File: config.mk
export PLATFORM = ihp-sg13g2
export DESIGN_NAME = instr_fetch_unit
export DESIGN_NICKNAME = d
export VERILOG_FILES = /design/src/rtl/instr_fetch_unit.sv
export SDC_FILE = /design/constraint.sdc
export NUM_CORES = 1
export LEC_CHECK = 0
export ABC_AREA = 1
export BUFFER_PORTS_ARGS = -buffer_cell sg13g2_buf_4
export CORE_ASPECT_RATIO = 2
export CORE_UTILIZATION = 50
export DETAILED_ROUTE_END_ITERATION = 6
export PLACE_DENSITY = 0.75
export SLEW_MARGIN = 20
export SYNTH_ARGS = -nofsm -noshare
export SYNTH_HDL_FRONTEND = slang
export SYNTH_SLANG_ARGS = --single-unit
File: constraint.sdc
create_clock -name clk -period 7.6 [get_ports clk]
set_clock_uncertainty 0.15 [all_clocks]
set_input_delay 1.9 -clock clk [delete_from_list [all_inputs] [get_ports clk]]
set_output_delay 1.9 -clock clk [all_outputs]
set_load 0.005 [all_outputs]
File: src/rtl/instr_fetch_unit.sv
// rtl/instr_fetch_unit.sv - instruction fetch front end with PC, imem handshake and prefetch FIFO
module instr_fetch_unit #(
    parameter int          DEPTH    = 4,
    parameter logic [31:0] RESET_PC = 32'h0000_0000
) (
    input  logic        clk,
    input  logic        rst,
    output logic        imem_req,
    output logic [31:0] imem_addr,
    input  logic        imem_ack,
    input  logic [31:0] imem_rdata,
    input  logic        redirect_valid,
    input  logic [31:0] redirect_pc,
    output logic        instr_valid,
    input  logic        instr_ready,
    output logic [31:0] instruction,
    output logic [31:0] instr_pc
);

    localparam int AW = $clog2(DEPTH);
    localparam logic [AW:0]   CNT_FULL = (AW+1)'(DEPTH);
    localparam logic [AW:0]   CNT_ONE  = (AW+1)'(1);
    localparam logic [AW-1:0] PTR_ONE  = AW'(1);

    typedef enum logic [1:0] {IDLE, BUSY, DRAIN} state_t;

    state_t        state, state_n;
    logic [31:0]   pc, pc_n;
    logic [31:0]   mem_data [DEPTH];
    logic [31:0]   mem_pc   [DEPTH];
    logic [AW-1:0] rd_ptr, wr_ptr;
    logic [AW:0]   cnt, cnt_n;
    logic          push, pop, flush, hold_addr;

    assign instr_valid = (cnt != '0);
    assign instruction = mem_data[rd_ptr];
    assign instr_pc    = mem_pc[rd_ptr];

    // Next-state, next-PC and FIFO occupancy after this edge's push/pop/flush
    always_comb begin
        push      = (state == BUSY) && imem_ack && !redirect_valid;
        pop       = instr_valid && instr_ready;
        flush     = redirect_valid;
        cnt_n     = cnt;
        pc_n      = pc;
        state_n   = state;
        hold_addr = 1'b0;

        if (flush) begin
            cnt_n = '0;
        end else if (push && !pop) begin
            cnt_n = cnt + CNT_ONE;
        end else if (!push && pop) begin
            cnt_n = cnt - CNT_ONE;
        end

        // Word alignment is forced; the low redirect bits carry no meaning here.
        if (redirect_valid) begin
            pc_n = {redirect_pc[31:2], 2'b00};
        end else if (push) begin
            pc_n = pc + 32'd4;
        end

        case (state)
            IDLE: begin
                if (redirect_valid || (cnt_n < CNT_FULL)) state_n = BUSY;
            end
            BUSY: begin
                if (redirect_valid) begin
                    // Without the ack in hand the old request must still be retired.
                    state_n   = imem_ack ? BUSY : DRAIN;
                    hold_addr = !imem_ack;
                end else if (imem_ack) begin
                    state_n = (cnt_n < CNT_FULL) ? BUSY : IDLE;
                end
            end
            DRAIN: begin
                state_n   = imem_ack ? BUSY : DRAIN;
                hold_addr = !imem_ack;
            end
            default: state_n = IDLE;
        endcase
    end

    // Fetch FSM with registered bus outputs; address frozen while draining a stale request
    always_ff @(posedge clk or posedge rst) begin
        if (rst) begin
            state     <= IDLE;
            pc        <= RESET_PC;
            imem_req  <= 1'b0;
            imem_addr <= RESET_PC;
        end else begin
            state    <= state_n;
            pc       <= pc_n;
            imem_req <= (state_n != IDLE);
            if (!hold_addr) imem_addr <= pc_n;
        end
    end

    // Prefetch FIFO storage and pointers; flush wins over any push on the same edge
    always_ff @(posedge clk or posedge rst) begin
        if (rst) begin
            rd_ptr <= '0;
            wr_ptr <= '0;
            cnt    <= '0;
            for (int i = 0; i < DEPTH; i++) begin
                mem_data[i] <= '0;
                mem_pc[i]   <= '0;
            end
        end else begin
            cnt <= cnt_n;
            if (flush) begin
                rd_ptr <= '0;
                wr_ptr <= '0;
            end else begin
                if (push) begin
                    mem_data[wr_ptr] <= imem_rdata;
                    mem_pc[wr_ptr]   <= pc;
                    wr_ptr           <= wr_ptr + PTR_ONE;
                end
                if (pop) rd_ptr <= rd_ptr + PTR_ONE;
            end
        end
    end

endmodule

File: ihp-sg13g2_excerpts/config.mk
# Some lines of ihp-sg13g2/config.mk
# The design's config.mk overrides what is set with ?=.
export DONT_USE_CELLS += \
sg13g2_lgcp_1 \
sg13g2_sighold \
sg13g2_slgcp_1 \
sg13g2_dfrbp_2
export IO_PLACER_V ?= Metal2
export IO_PLACER_H ?= Metal3
export CORE_MARGIN ?= 17.5
export PLACE_DENSITY ?= 0.65
export MIN_ROUTING_LAYER    ?= Metal2
export MAX_ROUTING_LAYER    ?= Metal5
File: ihp-sg13g2_excerpts/tech.lef
# Some lines of ihp-sg13g2/lef/sg13g2_tech.lef
LAYER Metal2
  TYPE ROUTING ;
  DIRECTION VERTICAL ;
  PITCH 0.48 ;
  WIDTH 0.20 ;
END Metal2
LAYER Metal3
  TYPE ROUTING ;
  DIRECTION HORIZONTAL ;
  PITCH 0.42 ;
  WIDTH 0.20 ;
END Metal3
LAYER Metal4
  TYPE ROUTING ;
  DIRECTION VERTICAL ;
  PITCH 0.48 ;
  WIDTH 0.20 ;
END Metal4
LAYER Metal5
  TYPE ROUTING ;
  DIRECTION HORIZONTAL ;
  PITCH 0.42 ;
  WIDTH 0.20 ;
END Metal5
# Some lines of ihp-sg13g2/lef/sg13g2_stdcell.lef
SITE CoreSite
  CLASS CORE ;
  SIZE 0.48 BY 3.78 ;
END CoreSite
File: ihp-sg13g2_excerpts/setRC.tcl
# Some lines of ihp-sg13g2/setRC.tcl
# kohm/um and pF/um, for estimates until the routed wires are extracted.
set_layer_rc -layer Metal2 -resistance 2.53519E-03 -capacitance 1.69121E-04
set_layer_rc -layer Metal3 -resistance 1.54329E-03 -capacitance 1.82832E-04
set_layer_rc -layer Metal4 -resistance 6.31424E-04 -capacitance 1.66454E-04
set_layer_rc -layer Metal5 -resistance 6.84051E-04 -capacitance 8.57431E-05
set_wire_rc -signal -resistance 2.07259E-03 -capacitance 1.73072E-04
set_wire_rc -clock -resistance 2.48603E-03 -capacitance 1.44812E-04
File: ihp-sg13g2_excerpts/cells.lib
/* Parts of the Liberty data used for synthesis and timing (excerpt, values as in the source). It
   holds, for a selection of cell families, the type with the most total area after synthesis of the
   first run. Some cells of the worst setup path after layout of the first run are included. Delay
   tables are given for some arcs of that path. Everything else is left out. */
/* ihp-sg13g2/lib/sg13g2_stdcell_typ_1p20V_25C.lib */
library (sg13g2_stdcell_typ_1p20V_25C) {
  delay_model : table_lookup;
  capacitive_load_unit (1,pf);
  leakage_power_unit : "1pW";
  time_unit : "1ns";
  voltage_unit : "1V";
  nom_temperature : 25;
  nom_voltage : 1.2;
  operating_conditions (sg13g2_stdcell_typ_1p20V_25C) {
    process : 1;
    temperature : 25;
    voltage : 1.2;
  }
  lu_table_template (TIMING_DELAY_7x7ds1) {
    variable_1 : input_net_transition;
    variable_2 : total_output_net_capacitance;
  }
  cell (sg13g2_a21oi_1) {
    area : 9.072;
    cell_leakage_power : 114.477;
    pin (Y) {
      direction : "output";
      function : "!((A1*A2)+B1)";
    }
    pin (A1) {
      direction : "input";
      capacitance : 0.00301392;
    }
    pin (A2) {
      direction : "input";
      capacitance : 0.00304949;
    }
    pin (B1) {
      direction : "input";
      capacitance : 0.00287829;
    }
  }
  cell (sg13g2_buf_1) {
    area : 7.2576;
    cell_leakage_power : 110.317;
    pin (X) {
      direction : "output";
      function : "A";
    }
    pin (A) {
      direction : "input";
      capacitance : 0.00226339;
    }
  }
  cell (sg13g2_dfrbpq_1) {
    area : 48.9888;
    cell_leakage_power : 510.516;
    pin (Q) {
      direction : "output";
      function : "IQ";
    }
    pin (CLK) {
      direction : "input";
      capacitance : 0.00276968;
    }
    pin (D) {
      direction : "input";
      capacitance : 0.00141962;
    }
    pin (RESET_B) {
      direction : "input";
      capacitance : 0.00508666;
    }
    ff (IQ,IQN) {
      clear : "RESET_B'";
      clocked_on : "CLK";
      next_state : "D";
    }
  }
  cell (sg13g2_inv_1) {
    area : 5.4432;
    pin (Y) {
      direction : "output";
      function : "!(A)";
      timing () {
        related_pin : "A";
        timing_sense : negative_unate;
        timing_type : combinational;
        cell_rise (TIMING_DELAY_7x7ds1) {
          index_1 ("0.0186, 0.0966, 0.174, 0.3294, 0.6408, 1.263, 2.5074");
          index_2 ("0.001, 0.0234, 0.039, 0.0648, 0.108, 0.18, 0.3");
          values ( \
            "0.0205647, 0.0848969, 0.128137, 0.199515, 0.318905, 0.518173, 0.849492", \
            "0.0398334, 0.127379, 0.172342, 0.243951, 0.363448, 0.563548, 0.894211", \
            "0.0494593, 0.16103, 0.211237, 0.285953, 0.405855, 0.604919, 0.93662", \
            "0.06145, 0.213087, 0.276414, 0.363301, 0.491278, 0.693125, 1.02497", \
            "0.0755205, 0.288689, 0.374069, 0.487653, 0.64212, 0.86334, 1.20383", \
            "0.0904964, 0.386189, 0.508826, 0.663145, 0.869187, 1.1435, 1.52963", \
            "0.103076, 0.507299, 0.680755, 0.904929, 1.19043, 1.56201, 2.05537" \
          );
        }
      }
    }
    pin (A) {
      direction : "input";
      capacitance : 0.00286745;
    }
  }
  cell (sg13g2_nand2_1) {
    area : 7.2576;
    cell_leakage_power : 81.2456;
    pin (Y) {
      direction : "output";
      function : "!(A*B)";
      timing () {
        related_pin : "A";
        timing_sense : negative_unate;
        timing_type : combinational;
        cell_fall (TIMING_DELAY_7x7ds1) {
          index_1 ("0.0186, 0.0966, 0.174, 0.3294, 0.6408, 1.263, 2.5074");
          index_2 ("0.001, 0.0234, 0.039, 0.0648, 0.108, 0.18, 0.3");
          values ( \
            "0.0301493, 0.124142, 0.187883, 0.29313, 0.469409, 0.762919, 1.25192", \
            "0.0529312, 0.165599, 0.230177, 0.335584, 0.511926, 0.805905, 1.2946", \
            "0.0657727, 0.201198, 0.27019, 0.377409, 0.55381, 0.84744, 1.33675", \
            "0.083334, 0.257155, 0.338092, 0.455491, 0.636576, 0.930417, 1.41947", \
            "0.108238, 0.339725, 0.442995, 0.58445, 0.789091, 1.09727, 1.58804", \
            "0.142924, 0.458353, 0.594399, 0.778627, 1.03151, 1.38982, 1.91688", \
            "0.191579, 0.617376, 0.80621, 1.05328, 1.38733, 1.84044, 2.47157" \
          );
        }
      }
    }
    pin (A) {
      direction : "input";
      capacitance : 0.00288593;
    }
    pin (B) {
      direction : "input";
      capacitance : 0.00297812;
    }
  }
  cell (sg13g2_o21ai_1) {
    area : 9.072;
    cell_leakage_power : 126.64;
    pin (Y) {
      direction : "output";
      function : "!((A1+A2)*B1)";
      timing () {
        related_pin : "A2";
        timing_sense : negative_unate;
        timing_type : combinational;
        cell_rise (TIMING_DELAY_7x7ds1) {
          index_1 ("0.0186, 0.0966, 0.174, 0.3294, 0.6408, 1.263, 2.5074");
          index_2 ("0.001, 0.0234, 0.039, 0.0648, 0.108, 0.18, 0.3");
          values ( \
            "0.0584838, 0.216364, 0.323736, 0.501108, 0.797254, 1.29094, 2.11355", \
            "0.0878974, 0.251992, 0.359716, 0.537206, 0.834034, 1.32767, 2.1505", \
            "0.108542, 0.286795, 0.394957, 0.572486, 0.869307, 1.3633, 2.186", \
            "0.138326, 0.351492, 0.466028, 0.646014, 0.942668, 1.43697, 2.25916", \
            "0.182284, 0.454787, 0.590403, 0.787454, 1.09313, 1.58775, 2.4096", \
            "0.246029, 0.602823, 0.773941, 1.01491, 1.36082, 1.8818, 2.7062", \
            "0.341258, 0.812032, 1.03885, 1.34698, 1.78162, 2.39048, 3.28783" \
          );
        }
      }
    }
    pin (A1) {
      direction : "input";
      capacitance : 0.00337155;
    }
    pin (A2) {
      direction : "input";
      capacitance : 0.0033406;
    }
    pin (B1) {
      direction : "input";
      capacitance : 0.00320963;
    }
  }
}
=== Use of the excerpt's cells after synthesis of the first run ===
{| class="wikitable"
|+ Instances and area
! cell !! count !! total area (µm²)
|-
| dfrbpq_1 || 330 || 16,166.3
|-
| nand2_1 || 455 || 3,302.2
|-
| o21ai_1 || 284 || 2,576.4
|-
| a21oi_1 || 145 || 1,315.4
|-
| buf_1 || 108 || 783.8
|-
| inv_1 || 102 || 555.2
|-
| types not in the excerpt (23) || 205 || 2,245.5
|-
| all cells || 1,629 || 26,944.9
|}

=== Slew, load and delay along the final worst setup path of the first run ===
Loads are pin plus wire capacitance. Wire resistance can move a delay away from a plain table lookup.

* Path kind: input -> register
* Arrival at the input port: 1.9000 ns

{| class="wikitable"
|+ Arcs
! cell !! arc !! edge in and out !! wire delay to the input (ns) !! input transition (ns) !! fanout !! load capacitance (pF) !! cell delay (ns) !! arrival at the output (ns)
|-
| buf_4 || A to X || rise to rise || 0.0001 || 0.0001 || 4 || 0.0154 || 0.0727 || 1.9727
|-
| nand3_1 || C to Y || rise to fall || 0.0002 || 0.0313 || 2 || 0.0194 || 0.1731 || 2.1460
|-
| inv_1 || A to Y || fall to rise || 0.0002 || 0.1799 || 3 || 0.0202 || 0.1463 || 2.2924
|-
| nand2_2 || A to Y || rise to fall || 0.0004 || 0.1250 || 5 || 0.0316 || 0.1395 || 2.4323
|-
| nor2_1 || B to Y || fall to rise || 0.0006 || 0.1196 || 2 || 0.0072 || 0.1040 || 2.5369
|-
| nand2_1 || A to Y || rise to fall || 0.0001 || 0.0904 || 7 || 0.0282 || 0.1821 || 2.7190
|-
| buf_1 || A to X || fall to fall || 0.0001 || 0.1698 || 7 || 0.0344 || 0.1866 || 2.9058
|-
| buf_1 || A to X || fall to fall || 0.0007 || 0.1130 || 6 || 0.0342 || 0.1706 || 3.0771
|-
| buf_1 || A to X || fall to fall || 0.0008 || 0.1119 || 7 || 0.0317 || 0.1646 || 3.2424
|-
| buf_1 || A to X || fall to fall || 0.0008 || 0.1044 || 8 || 0.0334 || 0.1664 || 3.4096
|-
| buf_1 || A to X || fall to fall || 0.0003 || 0.1094 || 6 || 0.0228 || 0.1440 || 3.5540
|-
| buf_1 || A to X || fall to fall || 0.0003 || 0.0787 || 7 || 0.0318 || 0.1529 || 3.7072
|-
| buf_1 || A to X || fall to fall || 0.0004 || 0.1043 || 8 || 0.0321 || 0.1635 || 3.8710
|-
| o21ai_1 || A2 to Y || fall to rise || 0.0002 || 0.1054 || 1 || 0.0040 || 0.1122 || 3.9834
|}

* Data arrival time: 3.9834 ns
* Required time: 7.5862 ns
* Slack: 3.6028 ns

==> flow_summary.toml, run 1 <==
[outcome]
status = "finished clean"

[route]
viasPerCell = 6.410
first_pass_iters = 5
wl_per_cell_microns = 27.50
ant_nets = 0
dr.first_iter.drc_count = 670
vias = 12481
drt_wl_total_microns = 53530
drc = 0

[floorplan]
initial_core_util_pct = 50.64
dieArea_sq_um = 72360
die_x_microns = 199.2
coreArea_sq_um = 53210
nWellTaps = 0
rows = 86
floorplan.io_pins = 167
die-height_microns = 363.3

[finish]
syn_to_final_growth_pct = 20.89
final_util_pct = 61.23
fin_nets = 2011
antennaDiodeCount = 0
drive_gt1_share_pct = 12.79

[setup_path]
critPathTopFamily = "buffers and inverters"
cp-end-kind = "register"
worst_path_most_repeated_cell = "buf_1"
start_kind = "primary input"
max_stage_delay_ns = 0.19
cp_slowest_cell = "buf_1"
critPathBufInv = 9
worst-setup-path-type = "primary input to register"
path_cells = "buf_4, nand3_1, inv_1, nand2_2, nor2_1, nand2_1, buf_1, buf_1, buf_1, buf_1, buf_1, buf_1, buf_1, o21ai_1"
cp_max_fo = 8
required_ns = 7.59
cp.arrival_ns = 3.98

[placement]
hpwl_microns = 40780
place.port_buffers = 164
routabilityCongestion = 0.5062

[sta]
setup_violations = 0
period_minus_slack_ns = 3.997
drv_slew = 0
setup_tns_ns = 0
tightest_slew_ns = 0.3941
drv_fanout = 0
post-route-period-util_pct = 52.59
holdWs_ns = 0.1347
clock.fmax_ghz = 0.2502
final-hold-violation-count = 0
slew_headroom_pct = 84.28
rsz0062_at_grt = "no"

[synthesis]
ys.flop_type = "dfrbpq_1"
yosysSeqAreaShare_pct = 60.00
yosysMostFrequentCell = "nand2_1"
synth_cell_types = 29
yosys-top-cells-count = "455 x nand2_1, 330 x dfrbpq_1, 284 x o21ai_1, 145 x a21oi_1, 108 x buf_1"
syn_nets = 1698
synth.top_cell.area_share_pct = 60.00
synth.cell_area_sq_um = 26950
synth_top_cell_by_area = "dfrbpq_1"
ys_ff_latch = 330
syn_area_per_cell_sq_um = 16.54
synth_cells = 1629
yosys_warnings = 1
ys_top_cells_by_area = "dfrbpq_1 60%, nand2_1 12%, o21ai_1 9.6%"

[clock_network]
path_clk_slew_ns = 0.02
cts-root-buf = "buf_16"
htreeDepth = 3
clk_latency_ns = 0.27
cts_num_sinks = 330
cts-resized-gates = 0
cts_tree = "done"
cts_hold_buffers = 0
cts_setup_buffers = 0
clockBufferDepth = 3
numCtsBuffers = 51

[hold_path]
hold_class = "register to register"

[pwr]
ir_drop_uv = 4859
powerDensity_nw_per_um2 = 181.5
totalPowerFinal_uw = 5914
p_leak_uw = 1.519

[global_route]
grt_pass1_wl_microns = 83980
grt_pass1_vias = 12417
grt_max_degree = 9
globalRouteTotalUtil_pct = 9.741
grt_overflow = 0
antenna_found_initial = 0

[job]
drv_cap = 0
-- cell families (layout without fill, tap and decap cells) --
logic type | Yosys count | count (layout) | synth area share [%]
AO/OA/AOI/OAI | 499 | 499 | 17.29
buffers and inverters | 226 | 544 | 5.730
AND/OR/NAND/NOR | 552 | 552 | 15.54
flip-flops | 330 | 330 | 60.00
XOR/XNOR | 3 | 3 | 0.1616
multiplexers | 19 | 19 | 1.279
-- per-layer routing --
layer | part of all wire, % | GRT usage [%] | routed length, microns
Metal5 | 0 | 0 | 0
Metal4 | 2.9 | 0.1613 | 1538
Metal3 | 40 | 13.70 | 21550
Metal2 | 57 | 26.28 | 30450
-- worst min-delay path, cell delays in order, from the launching register on --
cell      delay, ns
dfrbpq_1       0.17
nand2_1        0.04
o21ai_1        0.04
-- area by class of cell --
type                            instances  area, sq um
Fill cell                            2666        20630
Sequential cell                       330        16170
Multi-Input combinational cell       1073         9237
Timing Repair Buffer                  375         3914
Clock buffer                           58         2631
Inverter                              111        629.6
-- cell usage in the layout (no fill, tap or decap) --
cell      instances
nand2_1         455
dfrbpq_1        330
o21ai_1         284
buf_1           210
buf_4           164
a21oi_1         145
inv_1           101
a22oi_1          68
buf_16           58
nor2_1           28
nand3_1          21
mux2_1           19
nor3_1           12
nand2_2           9
inv_2             8
nand2b_1          7
nand4_1           5
nor2_2            4
and2_1            4
nand3b_1          3
xnor2_1           3
inv_4             2
nor2b_2           1
nor3_2            1
nor4_1            1
a21oi_2           1
a221oi_1          1
nor2b_1           1
buf_2             1
-- worst paths after layout --
check | slack [ns] | start | end | cells after the start
worst max-delay path | 3.60 | imem_ack | mem_data[10] | 14
worst min-delay path | 0.13 | mem_data[60] | mem_data[60] | 2
worst max register to register | 5.05 | state[1] | mem_data[10] | 14
worst min register to register | 0.13 | mem_data[60] | mem_data[60] | 2
max in group asynchronous | 3.91 | rst | mem_data[42] | 9
min in group asynchronous | 1.73 | rst | imem_addr[5] | 2
-- through the flow --
step,setup slack [ns],instances,area [sq um]
after floorplan,2.536,1629,26950
after global placement,3.421,1889,29950
after detailed placement,3.376,1889,29950
after CTS,3.649,1947,32580
after global routing,3.453,1947,32580
final,3.603,1947,32580
-- power by group --
part           total [uW]  switching (uW)  internal, uW
Combinational        1040             539           501
Clock                1630             521          1110
Sequential           3240             176          3070
Total                5910            1240          4680
-- state kept, by name (all words and copies together), names as in the netlist --
| name | count |
|---|---|
| mem_data | 128 |
| wr_ptr | 2 |
| mem_pc | 128 |
| pc | 32 |
| rd_ptr | 2 |
| imem_req | 1 |
| imem_addr | 32 |
| state | 2 |
| cnt | 3 |
No activity file was read; power rests on OpenSTA's default activity.
==> run 2, diff against run 1 <==
--- a/config.mk
+++ b/config.mk
@@ -10,7 +10,7 @@
 export CORE_ASPECT_RATIO = 2
 export CORE_UTILIZATION = 50
 export DETAILED_ROUTE_END_ITERATION = 6
-export PLACE_DENSITY = 0.75
+export PLACE_DENSITY = 0.72
 export SLEW_MARGIN = 20
 export SYNTH_ARGS = -nofsm -noshare
 export SYNTH_HDL_FRONTEND = slang
==> constraint.sdc (replaced) <==
create_clock -name clk -period 3.8 [get_ports clk]
set_clock_uncertainty 0.15 [all_clocks]
set_input_delay 0.95 -clock clk [delete_from_list [all_inputs] [get_ports clk]]
set_output_delay 0.95 -clock clk [all_outputs]
set_load 0.005 [all_outputs]
==> run 2 against run 1 <==
  * Sequential power rose by 100%
  * First-iteration DRC count fell by 0.60%
  * Critical endpoint is now instruction[11]
  * Critical path depth fell by 6
==> flow_summary.toml, run 2 (synthesis gave the netlist of run 1 again) <==
[global_route]
antenna_found_initial = 0
globalRouteTotalUtil_pct = 9.848
grt_pass1_wl_microns = 84250
grt_max_degree = 9
grt_overflow = 0
grt_pass1_vias = 12519

[clock_network]
htreeDepth = 3
clk_latency_ns = 0.28
path_clk_slew_ns = 0.02
cts_hold_buffers = 0
clockBufferDepth = 3
cts_tree = "done"
cts_num_sinks = 330
cts-root-buf = "buf_16"
numCtsBuffers = 51
cts_setup_buffers = 0
cts-resized-gates = 0

[finish]
drive_gt1_share_pct = 12.91
antennaDiodeCount = 0
final_common_cell = "nand2_1"
final_cell_mix = "455 x nand2_1, 330 x dfrbpq_1, 284 x o21ai_1"
fin_nets = 2016
multi_input_area_sq_um = 9237
finalInstanceArea_sq_um = 32630
final_util_pct = 61.32
seqCellArea_sq_um = 16170
nFillCells = 2741
syn_to_final_growth_pct = 21.08
reg_top3 = "mem_data x128, mem_pc x128"

[route]
ant_nets = 0
first_pass_iters = 5
drc = 0
wl_per_cell_microns = 27.65
metal2Wirelength_microns = 30880
metal4_length_microns = 1527
drt_wl_total_microns = 53970
vias = 12501
viasPerCell = 6.404
dr.first_iter.drc_count = 666
wl_metal3_microns = 21560

[placement]
routabilityCongestion = 0.5098
hpwl_microns = 41040
placed_area_sq_um = 30000
place.port_buffers = 164

[setup_path]
required_ns = 2.70
max_stage_delay_ns = 0.29
cp.arrival_ns = 1.88
cp_slowest_cell = "dfrbpq_1"
critPathTopFamily = "buffers and inverters"
path_cells = "buf_1, buf_1, buf_1, buf_1, buf_1, a21oi_1, a22oi_1, buf_4"
worst-setup-path-type = "register to primary output"
cp-end-kind = "primary output"
cp_max_fo = 8
start_kind = "register"
worst_path_most_repeated_cell = "buf_1"
critPathBufInv = 6

[pwr]
p_leak_uw = 1.506
powerDensity_nw_per_um2 = 362.5
ir_drop_uv = 6369
totalPowerFinal_uw = 11830

[floorplan]
initial_core_util_pct = 50.64
dieArea_sq_um = 72360
coreArea_sq_um = 53210
die_x_microns = 199.2
die-height_microns = 363.3
floorplan.io_pins = 167
rows = 86
nWellTaps = 0

[outcome]
status = "finished clean"

[sta]
drv_slew = 0
setup_tns_ns = 0
setup_violations = 0
final-hold-violation-count = 0
post-route-period-util_pct = 78.45
tightest_slew_ns = 0.3942
holdWs_ns = 0.1370
clock.fmax_ghz = 0.3354
period_minus_slack_ns = 2.981
slew_headroom_pct = 84.28
rsz0062_at_grt = "no"
drv_fanout = 0

[hold_path]
hold_class = "register to register"

[job]
drv_cap = 0
[run 2: cell count changes in the layout (fill, tap and decap cells not counted)]
cell and delta:
buf_1 +2, buf_2 +2, buf_4 +1, inv_2 -1, inv_4 +1
[run 2: metal layers]
| metal | vias up | global-route usage [%] | part of all wire, % |
|---|---|---|---|
| Metal1 | 6345 | - | - |
| Metal2 | 5879 | 26.61 | 57 |
| Metal3 | 277 | 13.95 | 40 |
| Metal4 | 0 | 0.005975 | 2.8 |
| Metal5 | - | 0 | 0 |
[run 2: path summary, 6_finish.rpt]
kind	slack, ns	startpoint	end	cells past startpoint
min in group asynchronous	0.78	rst	mem_pc[78]	2
hold reg to reg	0.14	mem_data[38]	mem_data[38]	2
setup reg to reg	1.56	state[1]	imem_addr[28]	11
max in group asynchronous	1.69	rst	mem_data[103]	6
setup / recovery	0.82	rd_ptr[0]	instruction[11]	8
hold / removal	0.14	mem_data[38]	mem_data[38]	2
[run 2: cell type report]
cell class | instances | share of cell area, %
Clock buffer | 58 | 8.063
Timing Repair Buffer | 380 | 12.14
Sequential cell | 330 | 49.55
Inverter | 111 | 1.941
Multi-Input combinational cell | 1073 | 28.31
[run 2: power breakdown]
group	internal, uW	switching [uW]	total (uW)
Clock	2220	1060	3280
Sequential	6140	349	6480
Combinational	1000	1060	2060
Total	9360	2470	11800
[run 2: stage by stage]
step / cells / setup slack [ns]
2_1_floorplan: 1629 / 1.058
3_3_place_gp: 1894 / 0.8577
3_5_place_dp: 1894 / 0.7910
4_1_cts: 1952 / 0.7644
5_1_grt: 1952 / 0.5945
6_report: 1952 / 0.8188
[run 2: worst reg2reg max path, delay by kind of cell, from the launching register on]
family          cells  stage delay [ns]
simple gates        8             1.45
flops               1             0.23
buf+inv             1             0.04
compound gates      2             0.26
==> run 3, diff against run 2 <==
--- a/config.mk
+++ b/config.mk
@@ -5,12 +5,12 @@
 export SDC_FILE = /design/constraint.sdc
 export NUM_CORES = 1
 export LEC_CHECK = 0
-export ABC_AREA = 1
+export ABC_AREA = 0
 export BUFFER_PORTS_ARGS = -buffer_cell sg13g2_buf_4
 export CORE_ASPECT_RATIO = 2
 export CORE_UTILIZATION = 50
 export DETAILED_ROUTE_END_ITERATION = 6
-export PLACE_DENSITY = 0.72
+export PLACE_DENSITY = 0.75
 export SLEW_MARGIN = 20
 export SYNTH_ARGS = -nofsm -noshare
 export SYNTH_HDL_FRONTEND = slang
==> constraint.sdc (replaced) <==
create_clock -name clk -period 2.5 [get_ports clk]
set_clock_uncertainty 0.15 [all_clocks]
set_input_delay 0.625 -clock clk [delete_from_list [all_inputs] [get_ports clk]]
set_output_delay 0.625 -clock clk [all_outputs]
set_load 0.005 [all_outputs]
==> run 3 against run 2 <==
  * Sequential share of layout area is 0.37 points lower
  * Flip-flop and latch count stayed put
  * Sequential power is 47% higher
  * Total power is 49% higher
  * Core utilization is 0.79 points lower
  * Final area is 0.75% higher
  * Routed wire length is 5.2% lower
  * Register-to-register slack worse by 0.98 ns
  * Highest routed layer unchanged
==> flow_summary.toml, run 3 <==
[synthesis]
yosys_warnings = 1
ys_ff_latch = 330
yosysSeqAreaShare_pct = 58.89
yosysMostFrequentCell = "dfrbpq_1"
ys_top_cells_by_area = "dfrbpq_1 59%, mux2_1 18%, mux4_1 8.9%"
syn_nets = 1135
syn_area_per_cell_sq_um = 25.75
synth_cell_types = 32
synth_top_cell_by_area = "dfrbpq_1"
ys.flop_type = "dfrbpq_1"
synth.cell_area_sq_um = 27450
synth_cells = 1066
synth.top_cell.area_share_pct = 58.89
yosys-top-cells-count = "330 x dfrbpq_1, 278 x mux2_1, 64 x mux4_1, 55 x buf_1, 44 x buf_2"

[setup_path]
cp.arrival_ns = 1.43
start_kind = "register"
worst-setup-path-type = "register to primary output"
reg2reg_slack_ns = 0.58
cp_max_fo = 8
cp-end-kind = "primary output"
required_ns = 1.73

[clock_network]
path_clk_slew_ns = 0.02
clockBufferDepth = 3
cts_setup_buffers = 0
numCtsBuffers = 51
cts-root-buf = "buf_16"
cts_hold_buffers = 0
clk_latency_ns = 0.28
htreeDepth = 3
cts_tree = "done"
cts_num_sinks = 330
cts-resized-gates = 0

[sta]
drv_fanout = 0
setup_tns_ns = 0
drv_slew = 0
period_minus_slack_ns = 2.205
slew_headroom_pct = 81.98
rsz0062_at_grt = "no"
setup_violations = 0
post-route-period-util_pct = 88.21
tightest_slew_ns = 0.4518
holdWs_ns = 0.1636
final-hold-violation-count = 0
clock.fmax_ghz = 0.4534

[finish]
seqCellArea_sq_um = 16170
final_common_cell = "dfrbpq_1"
antennaDiodeCount = 0
final_cell_mix = "330 x dfrbpq_1, 278 x mux2_1, 169 x buf_4"
reg_top3 = "mem_data x128, mem_pc x128"
fin_nets = 1417
stdcell_count = 1353
nFillCells = 2484
multi_input_area_sq_um = 10140
syn_to_final_growth_pct = 19.75
drive_gt1_share_pct = 19.73

[job]
drv_cap = 0

[global_route]
grt_pass1_wl_microns = 77380
globalRouteTotalUtil_pct = 9.291
grt_overflow = 0
grt_max_degree = 9
antenna_found_initial = 0
grt_pass1_vias = 10151

[route]
metal2Wirelength_microns = 28780
highest_layer = "Metal4"
drc = 0
vias = 9351
wl_metal3_microns = 20910
wl_per_cell_microns = 37.81
dr.first_iter.drc_count = 488
drt_wl_total_microns = 51160
viasPerCell = 6.911
ant_nets = 0
metal4_length_microns = 1464
first_pass_iters = 5

[pwr]
ir_drop_uv = 11930
p_leak_uw = 1.622
powerDensity_nw_per_um2 = 536.8

[floorplan]
coreArea_sq_um = 54300
nWellTaps = 0
rows = 87
die-height_microns = 366.4
floorplan.io_pins = 167
initial_core_util_pct = 50.55
dieArea_sq_um = 73520
die_x_microns = 200.7

[placement]
place.port_buffers = 164
dp_cells = 1295
routabilityCongestion = 0.5384
hpwl_microns = 39050

[outcome]
status = "finished clean"

[hold_path]
hold_class = "register to register"
==> run 3: path summary, 6_finish.rpt <==
check,startpoint,endpoint,depth (start not counted)
hold / removal,mem_pc[43],mem_pc[43],1
setup / recovery,rd_ptr[0],instr_pc[5],4
setup reg to reg,state[1],mem_data[25],6
max in group asynchronous,rst,mem_pc[16],5
hold reg to reg,mem_pc[43],mem_pc[43],1
min in group asynchronous,rst,imem_addr[24],2
==> run 3: stage by stage <==
step / utilization [%] / power [uW] / setup slack [ns] / instance area [sq um]
4_1_cts: 60.54 / 17790 / 0.2119 / 32870
3_5_place_dp: 55.69 / 12810 / 0.1251 / 30240
2_1_floorplan: - / 11300 / 0.08289 / 27460
6_report: 60.54 / 17650 / 0.2947 / 32870
5_1_grt: 60.54 / 18240 / 0.1453 / 32870
3_3_place_gp: 55.69 / 12730 / 0.1968 / 30240
==> run 3: critical path, cell delays in order, from the launching register on <==
cell and delay, ns:
dfrbpq_1 0.33, buf_2 0.21, buf_1 0.28, mux4_1 0.23
buf_4 0.10
==> run 3: cell type report <==
class	count	share of cell area [%]
clock buffers	58	8.004
flip-flops and latches	330	49.18
inverters	27	0.4637
repair buffers	337	11.49
multi-input cells	601	30.86
==> run 3: cells by family (layout without fill, tap and decap cells) <==
kind of cell           after synthesis  count (layout)  share of synthesized area, %
multiplexers                       342             342                         27.26
flip-flops                         330             330                         58.89
AND/OR/NAND/NOR                    172             172                         5.903
buffers and inverters              135             422                         4.151
AO/OA/AOI/OAI                       57              57                         2.207
XOR/XNOR                            30              30                         1.586
==> run 3: where the power goes <==
part | switching (uW) | total (uW) | internal, uW
clock network | 1570 | 4940 | 3370
logic | 1060 | 3150 | 2090
registers | 540 | 9550 | 9010
==> run 3: routing by layer <==
metal   track usage (%)  vias to the layer above
Metal4           0.2787                        0
Metal3            13.57                      160
Metal5                0                        -
Metal1                -                     4741
Metal2            24.34                     4450
